$ cat src/rtl/cla_pkg.sv
// Shared definitions for the CLA stimulus generator: FSM encoding,
// LFSR geometry and taps, and the operand-pairing mode encodings.
package cla_pkg;

    typedef enum logic [2:0] {
        ST_IDLE  = 3'd0,
        ST_LOAD  = 3'd1,
        ST_RUN   = 3'd2,
        ST_DRAIN = 3'd3,
        ST_DONE  = 3'd4
    } state_e;

    // Fibonacci LFSR, polynomial x^128 + x^126 + x^101 + x^99 + 1.
    // Tap bit indices are (exponent - 1) on a left-shifting register.
    localparam int LFSR_W     = 128;
    localparam int LFSR_TAP_A = 127;
    localparam int LFSR_TAP_B = 125;
    localparam int LFSR_TAP_C = 100;
    localparam int LFSR_TAP_D = 98;

    // Operand pairing: complement gives an all-ones sum, swap exercises
    // long carry chains across the half boundary.
    localparam logic MODE_CPL  = 1'b0;
    localparam logic MODE_SWAP = 1'b1;

    // One LFSR step: shift left, feedback enters bit 0.
    function automatic logic [LFSR_W-1:0] lfsr_step(input logic [LFSR_W-1:0] s);
        return {s[LFSR_W-2:0], s[LFSR_TAP_A] ^ s[LFSR_TAP_B] ^ s[LFSR_TAP_C] ^ s[LFSR_TAP_D]};
    endfunction

endpackage

$ cat src/rtl/cla_delay_line.sv
// Valid+data shift register of fixed depth. The valid bits are cleared by a
// synchronous flush; data bits carry no reset and are qualified by valid.
module cla_delay_line #(
    parameter int WIDTH = 128,
    parameter int DEPTH = 4
) (
    input  logic             clk,
    input  logic             flush,
    input  logic             in_vld,
    input  logic [WIDTH-1:0] in_dat,
    output logic             out_vld,
    output logic [WIDTH-1:0] out_dat,
    output logic             pending
);

    logic [DEPTH-1:0] vld_q, vld_d;
    logic [WIDTH-1:0] dat_q [DEPTH];
    logic [WIDTH-1:0] dat_d [DEPTH];

    // Next stage contents: everything moves one slot toward the output.
    always_comb begin
        vld_d[0] = in_vld;
        dat_d[0] = in_dat;
        for (int i = 1; i < DEPTH; i++) begin
            vld_d[i] = vld_q[i-1];
            dat_d[i] = dat_q[i-1];
        end
        if (flush) begin
            vld_d = '0;
        end
    end

    // Stage registers; flush already folded into vld_d.
    always_ff @(posedge clk) begin
        vld_q <= vld_d;
        dat_q <= dat_d;
    end

    assign out_vld = vld_q[DEPTH-1];
    assign out_dat = dat_q[DEPTH-1];

    // Something still upstream of the output stage, i.e. the line will not
    // be empty after the next edge.
    generate
        if (DEPTH > 1) begin : g_pend
            assign pending = |vld_q[DEPTH-2:0];
        end else begin : g_nopend
            assign pending = 1'b0;
        end
    endgenerate

endmodule

$ cat src/rtl/cla_stimulus_gen.sv
// Burst stimulus generator for a pipelined carry-lookahead adder. Emits LFSR
// operand pairs with valid/ready handshake and the expected sum delayed by
// the adder latency so it lines up with the adder output.
module cla_stimulus_gen
    import cla_pkg::*;
#(
    parameter int         W    = 128,
    parameter int         LAT  = 4,
    parameter logic [W-1:0] SEED = 128'h1
) (
    input  logic         clk,
    input  logic         rst,
    input  logic         start,
    input  logic [15:0]  count,
    input  logic         mode,
    output logic [W-1:0] op1,
    output logic [W-1:0] op2,
    output logic         valid_op,
    input  logic         ready,
    output logic [W-1:0] exp_sum,
    output logic         exp_valid,
    output logic         busy,
    output logic         done,
    output logic [15:0]  sent
);

    state_e              state_q, state_d;
    logic [LFSR_W-1:0]   lfsr_q, lfsr_d;
    logic [15:0]         sent_q, sent_d;
    logic [15:0]         count_q, count_d;
    logic                mode_q, mode_d;

    logic [W-1:0]        op1_raw, op2_raw, sum_raw;
    logic                run_vld, xfer, last_xfer;
    logic                dl_vld, dl_pending;
    logic [W-1:0]        dl_dat;

    assign run_vld   = (state_q == ST_RUN);
    assign xfer      = run_vld & ready;
    // Widened compare so count = 16'hFFFF cannot wrap.
    assign last_xfer = xfer && (({1'b0, sent_q} + 17'd1) == {1'b0, count_q});

    assign op1_raw = W'(lfsr_q);
    assign sum_raw = op1_raw + op2_raw;

    // Operand pairing selected by the latched mode.
    always_comb begin
        op2_raw = ~op1_raw;
        case (mode_q)
            MODE_CPL:  op2_raw = ~op1_raw;
            MODE_SWAP: op2_raw = {op1_raw[W/2-1:0], op1_raw[W-1:W/2]};
        endcase
    end

    // State and datapath registers; reset overrides start and transfers.
    always_ff @(posedge clk) begin
        if (rst) begin
            state_q <= ST_IDLE;
            lfsr_q  <= LFSR_W'(SEED);
            sent_q  <= '0;
            count_q <= '0;
            mode_q  <= MODE_CPL;
        end else begin
            state_q <= state_d;
            lfsr_q  <= lfsr_d;
            sent_q  <= sent_d;
            count_q <= count_d;
            mode_q  <= mode_d;
        end
    end

    // Burst sequencing.
    always_comb begin
        state_d = state_q;
        case (state_q)
            ST_IDLE:  if (start) state_d = ST_LOAD;
            ST_LOAD:  state_d = (count_q == 16'd0) ? ST_DONE : ST_RUN;
            ST_RUN:   if (last_xfer) state_d = ST_DRAIN;
            ST_DRAIN: if (!dl_pending) state_d = ST_DONE;
            ST_DONE:  state_d = ST_IDLE;
            default:  state_d = ST_IDLE;
        endcase
    end

    // Burst parameters, LFSR and transfer counter updates.
    always_comb begin
        lfsr_d  = lfsr_q;
        sent_d  = sent_q;
        count_d = count_q;
        mode_d  = mode_q;
        if (state_q == ST_IDLE && start) begin
            count_d = count;
            mode_d  = mode;
        end
        if (state_q == ST_LOAD) begin
            lfsr_d = LFSR_W'(SEED);
            sent_d = '0;
        end
        if (xfer) begin
            lfsr_d = lfsr_step(lfsr_q);
            sent_d = sent_q + 16'd1;
        end
    end

    // Outputs; operand and sum buses read zero when not qualified.
    always_comb begin
        valid_op  = run_vld;
        op1       = run_vld ? op1_raw : '0;
        op2       = run_vld ? op2_raw : '0;
        exp_valid = dl_vld;
        exp_sum   = dl_vld ? dl_dat : '0;
        busy      = (state_q != ST_IDLE);
        done      = (state_q == ST_DONE);
        sent      = sent_q;
    end

    cla_delay_line #(
        .WIDTH (W),
        .DEPTH (LAT)
    ) u_exp_line (
        .clk     (clk),
        .flush   (rst),
        .in_vld  (xfer),
        .in_dat  (sum_raw),
        .out_vld (dl_vld),
        .out_dat (dl_dat),
        .pending (dl_pending)
    );

endmodule
$ cat config.mk
export PLATFORM = ihp-sg13g2
export DESIGN_NAME = cla_stimulus_gen
export DESIGN_NICKNAME = d
export VERILOG_FILES = /design/src/rtl/cla_pkg.sv /design/src/rtl/cla_delay_line.sv /design/src/rtl/cla_stimulus_gen.sv
export SDC_FILE = /design/constraint.sdc
export NUM_CORES = 1
export LEC_CHECK = 0
export ABC_AREA = 1
export BUFFER_PORTS_ARGS = -buffer_cell sg13g2_buf_4
export CAP_MARGIN = 20
export CELL_PAD_IN_SITES_DETAIL_PLACEMENT = 1
export CELL_PAD_IN_SITES_GLOBAL_PLACEMENT = 1
export CORE_MARGIN = 20
export CORE_UTILIZATION = 47
export CTS_CLUSTER_DIAMETER = 120
export DETAILED_ROUTE_END_ITERATION = 7
export GPL_TIMING_DRIVEN = 0
export PLACE_DENSITY = 0.82
export SLEW_MARGIN = 20
export SYNTH_ARGS = -nofsm -noshare
export SYNTH_HDL_FRONTEND = slang
export SYNTH_SLANG_ARGS = --single-unit
$ cat constraint.sdc
create_clock -name clk -period 1.79 [get_ports clk]
set_input_delay 0.0895 -clock clk [delete_from_list [all_inputs] [get_ports clk]]
set_output_delay 0.0895 -clock clk [all_outputs]
set_load 0.005 [all_outputs]
$ cat ihp-sg13g2_excerpts/config.mk
# Excerpt of ihp-sg13g2/config.mk
# The design's config.mk overrides what is set with ?=.
export DONT_USE_CELLS += \
sg13g2_lgcp_1 \
sg13g2_sighold \
sg13g2_slgcp_1 \
sg13g2_dfrbp_2
export CORE_MARGIN ?= 17.5
export PLACE_DENSITY ?= 0.65
export MIN_ROUTING_LAYER    ?= Metal2
export MAX_ROUTING_LAYER    ?= Metal5
$ cat ihp-sg13g2_excerpts/tech.lef
# Excerpt of ihp-sg13g2/lef/sg13g2_tech.lef
LAYER Metal1
  TYPE ROUTING ;
  DIRECTION HORIZONTAL ;
  PITCH 0.42 ;
  WIDTH 0.16 ;
END Metal1
LAYER Metal2
  TYPE ROUTING ;
  DIRECTION VERTICAL ;
  PITCH 0.48 ;
  WIDTH 0.20 ;
END Metal2
LAYER Metal3
  TYPE ROUTING ;
  DIRECTION HORIZONTAL ;
  PITCH 0.42 ;
  WIDTH 0.20 ;
END Metal3
LAYER Metal4
  TYPE ROUTING ;
  DIRECTION VERTICAL ;
  PITCH 0.48 ;
  WIDTH 0.20 ;
END Metal4
LAYER Metal5
  TYPE ROUTING ;
  DIRECTION HORIZONTAL ;
  PITCH 0.42 ;
  WIDTH 0.20 ;
END Metal5
# Excerpt of ihp-sg13g2/lef/sg13g2_stdcell.lef
SITE CoreSite
  CLASS CORE ;
  SIZE 0.48 BY 3.78 ;
END CoreSite
$ cat ihp-sg13g2_excerpts/setRC.tcl
# Excerpt of ihp-sg13g2/setRC.tcl
# kohm/um and pF/um, for estimates until the routed wires are extracted.
set_layer_rc -layer Metal2 -resistance 2.53519E-03 -capacitance 1.69121E-04
set_layer_rc -layer Metal3 -resistance 1.54329E-03 -capacitance 1.82832E-04
set_layer_rc -layer Metal4 -resistance 6.31424E-04 -capacitance 1.66454E-04
set_layer_rc -layer Metal5 -resistance 6.84051E-04 -capacitance 8.57431E-05
set_wire_rc -signal -resistance 2.07259E-03 -capacitance 1.73072E-04
set_wire_rc -clock -resistance 2.48603E-03 -capacitance 1.44812E-04
$ cat ihp-sg13g2_excerpts/cells.lib
/* Excerpt of the cell library that the flow read, with its values unchanged. Cells: for some kinds
   of gate, the type with the most instances after synthesis of run 1. It also covers part of the
   worst setup path after synthesis of run 1. Delay tables are given for some arcs of that path.
   Everything else is left out. */
/* ihp-sg13g2/lib/sg13g2_stdcell_typ_1p20V_25C.lib */
library (sg13g2_stdcell_typ_1p20V_25C) {
  delay_model : table_lookup;
  capacitive_load_unit (1,pf);
  leakage_power_unit : "1pW";
  time_unit : "1ns";
  voltage_unit : "1V";
  input_threshold_pct_fall : 50;
  input_threshold_pct_rise : 50;
  nom_temperature : 25;
  nom_voltage : 1.2;
  output_threshold_pct_fall : 50;
  output_threshold_pct_rise : 50;
  slew_lower_threshold_pct_fall : 20;
  slew_lower_threshold_pct_rise : 20;
  slew_upper_threshold_pct_fall : 80;
  slew_upper_threshold_pct_rise : 80;
  operating_conditions (sg13g2_stdcell_typ_1p20V_25C) {
    process : 1;
    temperature : 25;
    voltage : 1.2;
  }
  lu_table_template (TIMING_DELAY_7x7ds1) {
    variable_1 : input_net_transition;
    variable_2 : total_output_net_capacitance;
  }
  cell (sg13g2_a21oi_1) {
    area : 9.072;
    cell_leakage_power : 114.477;
    pin (Y) {
      direction : "output";
      function : "!((A1*A2)+B1)";
      max_capacitance : 0.3;
    }
    pin (A1) {
      direction : "input";
      capacitance : 0.00301392;
      rise_capacitance : 0.00298592;
      fall_capacitance : 0.00304192;
    }
    pin (A2) {
      direction : "input";
      capacitance : 0.00304949;
      rise_capacitance : 0.00309582;
      fall_capacitance : 0.00300316;
    }
    pin (B1) {
      direction : "input";
      capacitance : 0.00287829;
      rise_capacitance : 0.0029488;
      fall_capacitance : 0.00280779;
    }
  }
  cell (sg13g2_dfrbpq_1) {
    area : 48.9888;
    cell_leakage_power : 510.516;
    pin (Q) {
      direction : "output";
      function : "IQ";
      max_capacitance : 0.3;
    }
    pin (CLK) {
      direction : "input";
      capacitance : 0.00276968;
      rise_capacitance : 0.00296935;
      fall_capacitance : 0.00253673;
    }
    pin (D) {
      direction : "input";
      capacitance : 0.00141962;
      rise_capacitance : 0.00140953;
      fall_capacitance : 0.00142972;
    }
    pin (RESET_B) {
      direction : "input";
      capacitance : 0.00508666;
      rise_capacitance : 0.00509659;
      fall_capacitance : 0.00507838;
    }
    ff (IQ,IQN) {
      clear : "RESET_B'";
      clocked_on : "CLK";
      next_state : "D";
    }
  }
  cell (sg13g2_inv_1) {
    area : 5.4432;
    cell_leakage_power : 63.0032;
    pin (Y) {
      direction : "output";
      function : "!(A)";
      max_capacitance : 0.3;
    }
    pin (A) {
      direction : "input";
      capacitance : 0.00286745;
      rise_capacitance : 0.0029192;
      fall_capacitance : 0.00281571;
    }
  }
  cell (sg13g2_nand2_1) {
    area : 7.2576;
    cell_leakage_power : 81.2456;
    pin (Y) {
      direction : "output";
      function : "!(A*B)";
      max_capacitance : 0.3;
    }
    pin (A) {
      direction : "input";
      capacitance : 0.00288593;
      rise_capacitance : 0.00292764;
      fall_capacitance : 0.00284422;
    }
    pin (B) {
      direction : "input";
      capacitance : 0.00297812;
      rise_capacitance : 0.00309603;
      fall_capacitance : 0.0028602;
    }
  }
  cell (sg13g2_nand2_2) {
    area : 10.8864;
    pin (Y) {
      direction : "output";
      function : "!(A*B)";
      max_capacitance : 0.6;
      timing () {
        related_pin : "B";
        timing_sense : negative_unate;
        timing_type : combinational;
        cell_fall (TIMING_DELAY_7x7ds1) {
          index_1 ("0.0186, 0.0966, 0.174, 0.3294, 0.6408, 1.263, 2.5074");
          index_2 ("0.001, 0.0468, 0.078, 0.1296, 0.216, 0.36, 0.6");
          values ( \
            "0.0335398, 0.133185, 0.199677, 0.309473, 0.493418, 0.799786, 1.31017", \
            "0.0573555, 0.170153, 0.237361, 0.347459, 0.53152, 0.838136, 1.34871", \
            "0.0707263, 0.201703, 0.271956, 0.383336, 0.567648, 0.874229, 1.38559", \
            "0.0874377, 0.253501, 0.332187, 0.450887, 0.638709, 0.946017, 1.45676", \
            "0.109149, 0.33448, 0.431088, 0.567201, 0.771483, 1.08904, 1.60204", \
            "0.141235, 0.454795, 0.580609, 0.752435, 0.993675, 1.34648, 1.8855", \
            "0.190172, 0.620193, 0.797667, 1.02807, 1.33693, 1.76615, 2.37824" \
          );
        }
      }
    }
    pin (A) {
      direction : "input";
      capacitance : 0.00559162;
      rise_capacitance : 0.00568422;
      fall_capacitance : 0.00549903;
    }
    pin (B) {
      direction : "input";
      capacitance : 0.00571313;
      rise_capacitance : 0.00595231;
      fall_capacitance : 0.00547395;
    }
  }
  cell (sg13g2_nor2_1) {
    area : 7.2576;
    cell_leakage_power : 82.9235;
    pin (Y) {
      direction : "output";
      function : "!(A+B)";
      max_capacitance : 0.3;
    }
    pin (A) {
      direction : "input";
      capacitance : 0.00304068;
      rise_capacitance : 0.00301218;
      fall_capacitance : 0.00306918;
    }
    pin (B) {
      direction : "input";
      capacitance : 0.00291906;
      rise_capacitance : 0.00299277;
      fall_capacitance : 0.00284534;
    }
  }
  cell (sg13g2_nor3_2) {
    area : 16.3296;
    pin (Y) {
      direction : "output";
      function : "!(A+B+C)";
      max_capacitance : 0.6;
      timing () {
        related_pin : "C";
        timing_sense : negative_unate;
        timing_type : combinational;
        cell_rise (TIMING_DELAY_7x7ds1) {
          index_1 ("0.0186, 0.0966, 0.174, 0.3294, 0.6408, 1.263, 2.5074");
          index_2 ("0.001, 0.0468, 0.078, 0.1296, 0.216, 0.36, 0.6");
          values ( \
            "0.0462979, 0.253526, 0.390759, 0.617562, 0.997037, 1.62928, 2.68308", \
            "0.0695274, 0.282839, 0.420789, 0.648393, 1.02916, 1.66096, 2.71514", \
            "0.0837911, 0.313448, 0.451341, 0.678827, 1.05892, 1.69223, 2.74592", \
            "0.103388, 0.372808, 0.514885, 0.74282, 1.1224, 1.75539, 2.80949", \
            "0.131708, 0.469908, 0.631673, 0.872589, 1.25616, 1.88833, 2.94145", \
            "0.171893, 0.606864, 0.806901, 1.08925, 1.50625, 2.1514, 3.20189", \
            "0.229713, 0.794729, 1.05377, 1.40776, 1.91268, 2.63493, 3.73142" \
          );
        }
      }
    }
    pin (A) {
      direction : "input";
      capacitance : 0.00575969;
      rise_capacitance : 0.00569391;
      fall_capacitance : 0.00582547;
    }
    pin (B) {
      direction : "input";
      capacitance : 0.0057518;
      rise_capacitance : 0.00575015;
      fall_capacitance : 0.00575344;
    }
    pin (C) {
      direction : "input";
      capacitance : 0.00557185;
      rise_capacitance : 0.00574315;
      fall_capacitance : 0.00540054;
    }
  }
}
# Use of the excerpt's cells after synthesis of run 1
# synth_cell_usage
cell	count	total_area_um2
dfrbpq_1	680	33312.4
nor2_1	564	4093.3
inv_1	546	2972.0
nand2_1	346	2511.1
a21oi_1	177	1605.7
nand2_2	90	979.8
nor3_2	22	359.3
other types (27)	1401	15110.9
all cells	3826	60944.5

# Cell delays on the worst setup path before layout of run 1
# No wires, ideal clock.
# synth_launch
path_kind	register -> register
launch_clk_at_ns	0.0000
# synth_path_arcs
cell	arc	edge_in_out	in_slew_ns	fanout	load_cap_pF	cell_delay_ns
dfrbpq_1	CLK -> Q	rise -> rise	0.0000	2	0.0223	0.2094
buf_16	A -> X	rise -> rise	0.0990	7	0.0260	0.0994
nand2_2	A -> Y	rise -> fall	0.0242	4	0.0162	0.0632
nor3_2	C -> Y	fall -> rise	0.0601	3	0.0088	0.0943
nand4_1	A -> Y	rise -> fall	0.0962	1	0.0036	0.1043
buf_4	A -> X	fall -> fall	0.0879	5	0.0196	0.1087
nor3_2	C -> Y	fall -> rise	0.0321	2	0.0058	0.0722
nand4_1	A -> Y	rise -> fall	0.0753	1	0.0036	0.0971
buf_4	A -> X	fall -> fall	0.0850	5	0.0197	0.1075
nor2_2	B -> Y	fall -> rise	0.0321	3	0.0115	0.0677
nand3_1	A -> Y	rise -> fall	0.0669	1	0.0036	0.0760
buf_4	A -> X	fall -> fall	0.0621	4	0.0141	0.0925
nand3_1	A -> Y	fall -> rise	0.0273	1	0.0027	0.0334
nor2b_2	B_N -> Y	rise -> rise	0.0351	1	0.0060	0.1013
nand2_2	B -> Y	rise -> fall	0.0537	1	0.0055	0.0545
nor2_2	B -> Y	fall -> rise	0.0381	2	0.0116	0.0700
nor2b_2	A -> Y	rise -> fall	0.0695	1	0.0054	0.0397
nor3_2	C -> Y	fall -> rise	0.0277	1	0.0014	0.0509
# synth_capture
t_arrival_ns	1.5418
t_required_ns	1.6640
path_slack_ns	0.1222

==> results.toml, run 1 <==
[outcome]
status = "finished with violations"
violations = "fanout limit, setup timing"

[sta]
fmax_ghz = 0.394
max_slew_margin = 0.845
hold_violations = 0
fin_ws_ns = -0.750
setup_viol = 148
drv_fanout = 1
slew_viol_final = 0
rsz0062_at_grt = "yes"
fin_skew_ns = 0.0234
final.min_clock_period_ns = 2.54
timing.final.crit_share = 1.42
setup_tns_ns = -62.63
tightest_slew_ns = 0.389

[clock_network]
cts_buffers = 104
path_clk_slew_ns = 0.03
cts.sinks = 680
cts_tree = "done"
clock_latency_ns = 0.36
cts_max_path_buffers = 3
htreeDepth = 4
root_buffer = "buf_16"

[placement]
placed_area_um2 = 72900
io_buffers = 423
gp_congestion = 0.590
dp_cells = 5053
pre_cts_ws_ns = -1.93
place_hpwl_um = 141000

[critical_path]
path_buf_inv = 11
critPathRequiredTime_ns = 1.96
worstPathArrival_ns = 2.71
path_depth = 21
startpoint_type = "flop"
slowest_stage = "xnor2_1"
crit_start = "mode_q"
crit_family = "buffers and inverters"
path_max_fanout = 8
max_stage_delay_ns = 0.28
cp-end-kind = "flop"
worstPathCellList = "buf_16, buf_16, inv_16, buf_16, buf_16, nor2_2, nand2_2, inv_2, nor2_2, buf_1, inv_2, nor2_2, inv_2, nor2_2, inv_2, o21ai_1, buf_2, a21o_1, a21oi_2, o21ai_1, xnor2_1"
reg2reg_slack_ns = -0.75
reg2reg_depth = 21
r2r_start = "mode_q"
criticalPathCategory = "flop to flop"

[final_layout]
fin_area_um2 = 85800
area_growth_syn_to_layout_pct = 40.7
drive_gt1_frac = 0.331
final_cells = 5553
nets = 5557

[floorplanning]
initial_core_util = 0.477
core_area_um2 = 128000
taps = 0
dieArea_um2 = 160000
rows = 94
ios = 425
die_w_um = 400
die_h_um = 400

[synth]
yosysWarnings = 1
avgSynthCellArea_um2 = 15.9
synth_seq_area_share = 0.547
ys_types = 34
synth.cell_area_um2 = 60900
ys.flop_type = "dfrbpq_1"
syn_inst = 3826
synth-seq-cells = 680

[global_route]
grt_pass1_wl_um = 270000
grt_pass1_vias = 31500
grt_max_degree = 17
grt_usage = 0.152
antenna_found_initial = 8
gr-total-overflow = 0

[pwr]
p_int_mw = 36.6
clock_power_share = 0.292
switchingPower_mw = 12.2
combPwrFrac = 0.225
power_density_nw_per_um2 = 570
peakVddDrop_v = 0.0390
p_leak_nw = 2710
p_sw_frac = 0.250
pwr-share-seq = 0.483

[routing]
first_pass_iters = 5
drtAntennaViolNets = 0
routedWlPerCell_um = 38.1
drc = 0
num_vias = 33000
wl_um = 212000
via_per_inst = 5.94
drt_iter0_markers = 2665

[flow_run]
drv_cap = 0

[hold_path]
min_path_cells = 4
min_from = "ready"
hold_class = "input pin to flop"
## power by group through the flow
stage	registers (mW)	clock network (mW)	logic (mW)
2_1_floorplan	23.3	0	4.54
3_3_place_gp	23.4	0	7.37
3_5_place_dp	23.5	0	7.92
4_1_cts	23.5	14.1	9.35
5_1_grt	23.7	14.9	11.6
6_report	23.6	14.3	11.0
## registers in the layout, indices dropped and copies added (netlist names)
name	flops
u_exp_line.dat_d	384
lfsr_q	128
u_exp_line.out_dat	128
count_q	16
sent	16
u_exp_line.vld_q	4
state_q	3
mode_q	1
## metrics by stage
step / util / power [mW] / hold slack, ns
floorplan: - / 27.8 / 0.184
global placement: 0.564 / 30.8 / 0.184
detailed placement: 0.571 / 31.4 / 0.185
CTS: 0.647 / 47.0 / 0.0328
global route: 0.671 / 50.2 / 0.104
finish: 0.671 / 48.9 / 0.138
## synth_stat cells (all sizes together) (4+ instances only)
cell type | count | area (µm²)
nor3 | 115 | 1200
nand2b | 69 | 664
nand4 | 6 | 65.3
a21o | 156 | 1980
a21oi | 206 | 2030
nand3 | 35 | 318
o21ai | 156 | 1420
nand2 | 436 | 3490
nor2b | 18 | 174
inv | 652 | 3780
and2 | 11 | 99.8
a22oi | 128 | 1390
xor2 | 30 | 435
xnor2 | 100 | 1450
dfrbpq | 680 | 33300
buf | 277 | 3010
nor4 | 4 | 43.5
nor2 | 745 | 6060
## path summary, 6_finish.rpt
path / endpoint
worst min-delay path: u_exp_line.vld_q[0]
worst min register to register: u_exp_line.dat_d[14]
worst max-delay path: u_exp_line.dat_d[381]
worst max register to register: u_exp_line.dat_d[381]
## routing by layer
metal	up-vias	track usage	wire length [µm]
Metal3	1675	0.214	79300
Metal1	15100	-	-
Metal5	-	0	557
Metal2	16200	0.396	113000
Metal4	46	0.0189	19300
## layout by cell type, fill, tap and decap left out, types with 2 or more instances in the layout
cell,count
nor3_2,71
and2_1,9
a21oi_1,55
nand4_1,6
nor4_1,4
a21o_1,145
inv_2,209
xnor2_1,100
nand2b_2,10
xor2_1,30
dfrbpq_2,5
nand2_2,152
antennanp,4
buf_1,444
a21oi_2,151
nand2b_1,59
a21o_2,11
nor3_1,44
buf_8,66
a22oi_1,128
buf_2,148
inv_4,16
nor2b_1,9
buf_16,161
nor2b_2,9
nor2_2,347
buf_4,480
inv_1,430
nand2_1,284
tiehi,680
dlygate4sd3_1,18
o21ai_1,156
and2_2,2
nor2_1,398
nand3_1,35
dfrbpq_1,675
## kinds of logic (layout without fill, tap and decap cells)
family | count (synthesis) | after routing | synth area share
and+or+nand+nor | 1439 | 1439 | 0.199
buffers and inverters | 929 | 1973 | 0.111
other | 1 | 684 | 0.000119
xor gates and xnor gates | 130 | 130 | 0.0310
AOI/OAI and AO/OA | 647 | 647 | 0.112
DFF | 680 | 680 | 0.547
## worst reg2reg max path, stage delays in order (launching register included)
cell and delay, ns:
dfrbpq_2 0.19, buf_16 0.09, buf_16 0.09, inv_16 0.04, buf_16 0.07, buf_16 0.08, nor2_2 0.04, nand2_2 0.07
inv_2 0.04, nor2_2 0.10, buf_1 0.11, inv_2 0.06, nor2_2 0.11, inv_2 0.07, nor2_2 0.09, inv_2 0.05
o21ai_1 0.13, buf_2 0.13, a21o_1 0.16, a21oi_2 0.09, o21ai_1 0.27, xnor2_1 0.29
## what timing repair did
item	CTS	global route
hold endpoints to repair	18	0
pin swaps	208	305
setup buffers	214	193
setup endpoints to repair	545	486
hold buffers	18	0
resized for setup	513	425
gates cloned	0	0
## layout make-up
type / count / area [µm²]
Antenna cell: 4 / 21.8
Buffer: 275 / 3510
Clock buffer: 115 / 5190
Clock inverter: 4 / 27.2
Fill cell: 8084 / 42000
Inverter: 652 / 4040
Multi-Input combinational cell: 2216 / 22700
Sequential cell: 680 / 33300
Tie cell: 680 / 4940
Timing Repair Buffer: 927 / 12000
Power figures use the tool's default switching activity.
==> run 2, diff against run 1 <==
--- a/config.mk
+++ b/config.mk
@@ -10,7 +10,7 @@
 export CAP_MARGIN = 20
 export CELL_PAD_IN_SITES_DETAIL_PLACEMENT = 1
 export CELL_PAD_IN_SITES_GLOBAL_PLACEMENT = 1
-export CORE_MARGIN = 20
+export CORE_MARGIN = 30
 export CORE_UTILIZATION = 47
 export CTS_CLUSTER_DIAMETER = 120
 export DETAILED_ROUTE_END_ITERATION = 7
==> run 2 against run 1 <==
  * The run still ends with fanout limit, setup timing unresolved
  * Critical path depth up 3
  * Die area up 10%
  * Worst setup slack better by 0.072 ns
  * Final cell count down 0.67%
  * Global-route usage down 1.6 points
  * Non-clock buffer count down 32
  * Sequential power about the same
  * Sequential share of layout area up 0.56 points
  * Largest power group unchanged
  * Highest routed layer unchanged
==> results.toml, run 2 (same netlist as run 1, synthesis figures left out) <==
[floorplanning]
taps = 0
dieArea_um2 = 176000
initial_core_util = 0.472
rows = 95
ios = 425
die_w_um = 420
core_area_um2 = 129000
die_h_um = 420

[outcome]
status = "finished with violations"
violations = "fanout limit, setup timing"

[pwr]
p_leak_nw = 2840
power_density_nw_per_um2 = 568
peakVddDrop_v = 0.0278

[critical_path]
path_max_fanout = 8
setup.worst_path.end = "u_exp_line.dat_d[267]"
startpoint_type = "flop"
criticalPathCategory = "flop to flop"
r2r_end = "u_exp_line.dat_d[267]"
reg2reg_slack_ns = -0.68
r2r_start = "mode_q"
crit_start = "mode_q"
reg2reg_depth = 24
worstPathArrival_ns = 2.67
cp-end-kind = "flop"
critPathRequiredTime_ns = 1.99

[clock_network]
cts_buffers = 104
htreeDepth = 4
cts_max_path_buffers = 3
root_buffer = "buf_16"
path_clk_slew_ns = 0.03
clock_latency_ns = 0.38
cts_tree = "done"
cts.sinks = 680

[sta]
drv_fanout = 1
fmax_ghz = 0.405
final.min_clock_period_ns = 2.47
setup_viol = 142
tightest_slew_ns = 0.398
fin_ws_ns = -0.678
slew_viol_final = 0
timing.final.crit_share = 1.38
whs_ns = 0.151
max_slew_margin = 0.841
rsz0062_at_grt = "yes"
hold_violations = 0
fin_skew_ns = 0.0367

[routing]
via_per_inst = 5.76
drc = 0
drtAntennaViolNets = 0
routedWlPerCell_um = 36.1
first_pass_iters = 5
wl_um = 199000
num_vias = 31800
drt_iter0_markers = 2495

[global_route]
gr-total-overflow = 0
grt_pass1_vias = 30800
grt_max_degree = 17
grt_pass1_wl_um = 265000
antenna_found_initial = 2
grt_usage = 0.136

[placement]
dp_cells = 5053
io_buffers = 423
placed_area_um2 = 72900
gp_congestion = 0.579
place_hpwl_um = 146000

[final_layout]
final_core_util = 0.655
final_cells = 5516
largest_reg_flops = 384
area_growth_syn_to_layout_pct = 38.7
nets = 5525
final_cell_mix = "680 x tiehi, 676 x dfrbpq_1, 485 x buf_4"
drive_gt1_frac = 0.311
n_antenna_cell = 0
fin_area_um2 = 84500
final_common_cell = "tiehi"

[hold_path]
hold_class = "input pin to flop"

[flow_run]
drv_cap = 0
-- run 2: cell count changes in the layout (fill, tap and decap cells not counted), moves of 18 or more --
cell	delta
nor2_2	-28
a21oi_2	-18
nor2_1	+28
a21oi_1	+18
buf_2	-27
-- run 2: how the worst min path moves through the flow --
stage	from	to	slack, ns	depth (start not counted)
6_report	rst	lfsr_q[12]	0.15	3
2_1_floorplan	u_exp_line.dat_d[128]	u_exp_line.dat_d[0]	0.18	0
3_3_place_gp	u_exp_line.dat_d[7]	u_exp_line.out_dat[7]	0.18	0
4_1_cts	rst	lfsr_q[12]	0.08	3
3_5_place_dp	u_exp_line.dat_d[138]	u_exp_line.dat_d[10]	0.18	0
5_1_grt	rst	lfsr_q[12]	0.12	3
-- run 2: layout make-up --
class	instances	area, µm²
tie cells	680	4940
clock inverters	2	12.7
multi-input cells	2216	22400
inverters	652	4010
plain buffers	275	3410
repair buffers	895	11200
flip-flops and latches	680	33300
fillers	8326	44600
clock buffers	116	5240
-- run 2: worst max-delay path, stage by stage (launching register included) --
cell	delay [ns]
dfrbpq_2	0.20
buf_16	0.09
buf_16	0.09
buf_8	0.09
buf_8	0.09
nand2_2	0.06
nor2_2	0.07
nor2_2	0.15
buf_1	0.11
buf_1	0.07
buf_1	0.08
buf_1	0.09
buf_1	0.08
buf_1	0.08
buf_1	0.08
buf_1	0.08
buf_1	0.07
buf_1	0.08
buf_1	0.07
buf_1	0.08
buf_1	0.09
buf_1	0.08
buf_1	0.07
buf_2	0.08
xnor2_1	0.18
-- run 2: where the power goes --
group          total, mW  internal, mW  switching [mW]
Combinational       10.4          4.10            6.32
Clock               14.1          9.36            4.78
Sequential          23.5          23.0           0.506
-- run 2: per-layer routing --
layer   track usage  vias up  wire length (µm)
Metal1            -    15000                 -
Metal2        0.349    15200            105000
Metal3        0.193     1492             76100
Metal4       0.0191       22             17300
Metal5     0.000344        -               344
-- run 2: stage by stage --
stage	setup TNS (ns)	total power, mW	setup slack, ns
finish	-56.41	48.0	-0.678
global route	-94.14	49.4	-0.745
CTS	-66.67	46.8	-0.514
detailed placement	-289.77	31.4	-1.80
global placement	-30.98	30.8	-0.668
floorplan	0	27.8	0.122
-- run 2: what timing repair did --
action	in CTS	in global routing
hold endpoints to repair	20	0
pin swaps	144	266
hold buffers	19	0
setup buffers	158	204
endpoints found under the setup margin	551	497
gates resized for setup	399	370
==> run 3, diff against run 2 <==
--- a/config.mk
+++ b/config.mk
@@ -5,17 +5,17 @@
 export SDC_FILE = /design/constraint.sdc
 export NUM_CORES = 1
 export LEC_CHECK = 0
-export ABC_AREA = 1
 export BUFFER_PORTS_ARGS = -buffer_cell sg13g2_buf_4
 export CAP_MARGIN = 20
 export CELL_PAD_IN_SITES_DETAIL_PLACEMENT = 1
 export CELL_PAD_IN_SITES_GLOBAL_PLACEMENT = 1
 export CORE_MARGIN = 30
-export CORE_UTILIZATION = 47
+export CORE_UTILIZATION = 48
+export CTS_BUF_LIST = sg13g2_buf_8
 export CTS_CLUSTER_DIAMETER = 120
 export DETAILED_ROUTE_END_ITERATION = 7
 export GPL_TIMING_DRIVEN = 0
-export PLACE_DENSITY = 0.82
+export PLACE_DENSITY = 0.83
 export SLEW_MARGIN = 20
 export SYNTH_ARGS = -nofsm -noshare
 export SYNTH_HDL_FRONTEND = slang
==> run 3 against run 2 <==
  * The flow still finishes with violations (fanout limit, setup timing)
  * First-iteration DRC count grew 37%
  * Power shrank 32%
  * Synthesized area up 0.15%
  * Routed wire length rose by 7.3%
  * Global-route usage up 0.45 points
  * Worst setup slack improved by 0.048 ns
  * Register-to-register slack gained 0.05 ns
  * Sequential power fell by 13%
  * Clock power decreased by 40%
  * Final area increased by 1.1%
==> results.toml, run 3 <==
[final_layout]
drive_gt1_frac = 0.256
area_growth_syn_to_layout_pct = 40.0
largest_reg_flops = 384
fill_cells = 7910
final_common_cell = "tiehi"
multiInputGateArea_um2 = 23900
final_cell_mix = "680 x tiehi, 668 x dfrbpq_1, 513 x buf_4"
final_core_util = 0.675
fin_area_um2 = 85500
nets = 5463
regArea_um2 = 33300

[critical_path]
path_max_fanout = 8
worstPathArrival_ns = 2.67
criticalPathCategory = "flop to flop"
cp-end-kind = "flop"
startpoint_type = "flop"
critPathRequiredTime_ns = 2.04

[routing]
drc = 0
wl_um = 213000
drtAntennaViolNets = 0
drt_iter0_markers = 3409
num_vias = 34600
wl_metal4_um = 28800
wl_metal3_um = 81700
first_pass_iters = 5
routed.top_layer = "Metal5"
via_per_inst = 6.33
wl_metal2_um = 101000
routedWlPerCell_um = 39.1

[synth]
ys_types = 39
yosysTopAreaCellShare = 0.546
yosysTopAreaCell = "dfrbpq_1"
syn_inst = 3632
netlist_top_cells_area = "dfrbpq_1 55%, nor2_1 5.1%, and2_1 4.9%"
yosysMostFrequentCell = "dfrbpq_1"
ys.flop_type = "dfrbpq_1"
yosys-top-cells-count = "680 x dfrbpq_1, 432 x nor2_1, 328 x and2_1, 284 x o21ai_1, 280 x a21oi_1"
synth_seq_area_share = 0.546
yosysWarnings = 1
synth.cell_area_um2 = 61000
avgSynthCellArea_um2 = 16.8
synth-seq-cells = 680

[floorplanning]
die_h_um = 417
ios = 425
dieArea_um2 = 174000
taps = 0
die_w_um = 417
initial_core_util = 0.482
core_area_um2 = 127000
rows = 94

[sta]
tightest_slew_ns = 0.494
slew_viol_final = 0
max_slew_margin = 0.803
fin_ws_ns = -0.630
whs_ns = 0.187
setup_tns_ns = -111.68
rsz0062_at_grt = "yes"
final.min_clock_period_ns = 2.42
setup_viol = 358
fin_skew_ns = 0.0336
drv_fanout = 1
fmax_ghz = 0.413
timing.final.crit_share = 1.35
hold_violations = 0

[placement]
gp_congestion = 0.597
placed_area_um2 = 73900
io_buffers = 423
place_hpwl_um = 155000

[global_route]
grt_max_degree = 17
grt_pass1_vias = 31500
grt_pass1_wl_um = 268000
grt_usage = 0.140
gr-total-overflow = 0
antenna_found_initial = 0

[clock_network]
path_clk_slew_ns = 0.04
clock_latency_ns = 0.41
htreeDepth = 4
root_buffer = "buf_8"
cts.sinks = 680
cts_max_path_buffers = 3
cts_tree = "done"
cts_buffers = 104

[pwr]
power_density_nw_per_um2 = 381
p_leak_nw = 2700
peakVddDrop_v = 0.0157

[flow_run]
drv_cap = 0

[hold_path]
hold_class = "flop to flop"

[outcome]
violations = "fanout limit, setup timing"
status = "finished with violations"
-- run 3: cell count changes after synthesis, moves of 102 or more --
cell     change
a21oi_1    +103
and2_1     +317
nor2_1     -132
nand2_1    -133
nor2_2     -178
inv_1      -377
inv_2      -102
o21ai_1    +128
-- run 3: critical path, stage by stage, from the launching register on --
cell      delay, ns
dfrbpq_2       0.20
buf_8          0.09
buf_4          0.10
buf_8          0.07
buf_16         0.07
buf_16         0.07
buf_16         0.07
buf_16         0.07
buf_16         0.07
buf_16         0.07
buf_2          0.07
a221oi_1       0.07
buf_2          0.11
buf_2          0.09
o21ai_1        0.19
buf_1          0.13
a21oi_2        0.07
o21ai_1        0.16
a21oi_1        0.11
o21ai_1        0.19
xor2_1         0.19
-- run 3: timing repair --
item,CTS,global route
endpoints found under the setup margin,574,604
pin swaps,106,163
setup buffers,109,233
hold endpoints to repair,20,0
resized for setup,446,499
hold buffers,23,0
-- run 3: final cells by class --
class,count,area share
flip-flops and latches,680,0.390
multi-input cells,2356,0.280
repair buffers,1042,0.164
plain buffers,408,0.0653
tie cells,680,0.0577
clock buffers,114,0.0315
inverters,170,0.0111
clock inverters,4,0.000488
diodes,1,0.0000637
-- run 3: layer usage --
layer | track usage | vias up
Metal1 | - | 15500
Metal3 | 0.204 | 2589
Metal5 | 0.0000589 | -
Metal2 | 0.347 | 16300
Metal4 | 0.0261 | 147
-- run 3: worst paths after layout --
path / from / end / slack, ns / cells past startpoint
setup reg to reg: mode_q / u_exp_line.dat_d[337] / -0.63 / 20
hold reg to reg: u_exp_line.dat_d[73] / u_exp_line.out_dat[73] / 0.19 / 0
hold / removal: u_exp_line.dat_d[73] / u_exp_line.out_dat[73] / 0.19 / 0
setup / recovery: mode_q / u_exp_line.dat_d[337] / -0.63 / 20
-- run 3: through the flow --
stage | std cells | worst slack [ns] | total power [mW]
after global placement | 4734 | -0.987 | 22.9
after floorplan | 4311 | 0.0801 | 22.0
after CTS | 5236 | -0.605 | 32.0
after global routing | 5454 | -0.695 | 33.4
final | 5455 | -0.630 | 32.6
after detailed placement | 4987 | -2.04 | 23.1
-- run 3: where the power goes --
| group | internal [mW] | switching, mW |
|---|---|---|
| Combinational | 1.56 | 2.03 |
| Clock | 4.70 | 3.79 |
| Sequential | 20.4 | 0.127 |
| Total | 26.7 | 5.95 |
-- run 3: kinds of logic after synthesis --
kind of cell,Yosys count,share of synthesized area
and+or+nand+nor,1274,0.178
AOI/OAI and AO/OA,852,0.139
DFF,680,0.546
buffers and inverters,595,0.0829
xor gates and xnor gates,230,0.0547
other,1,0.000119
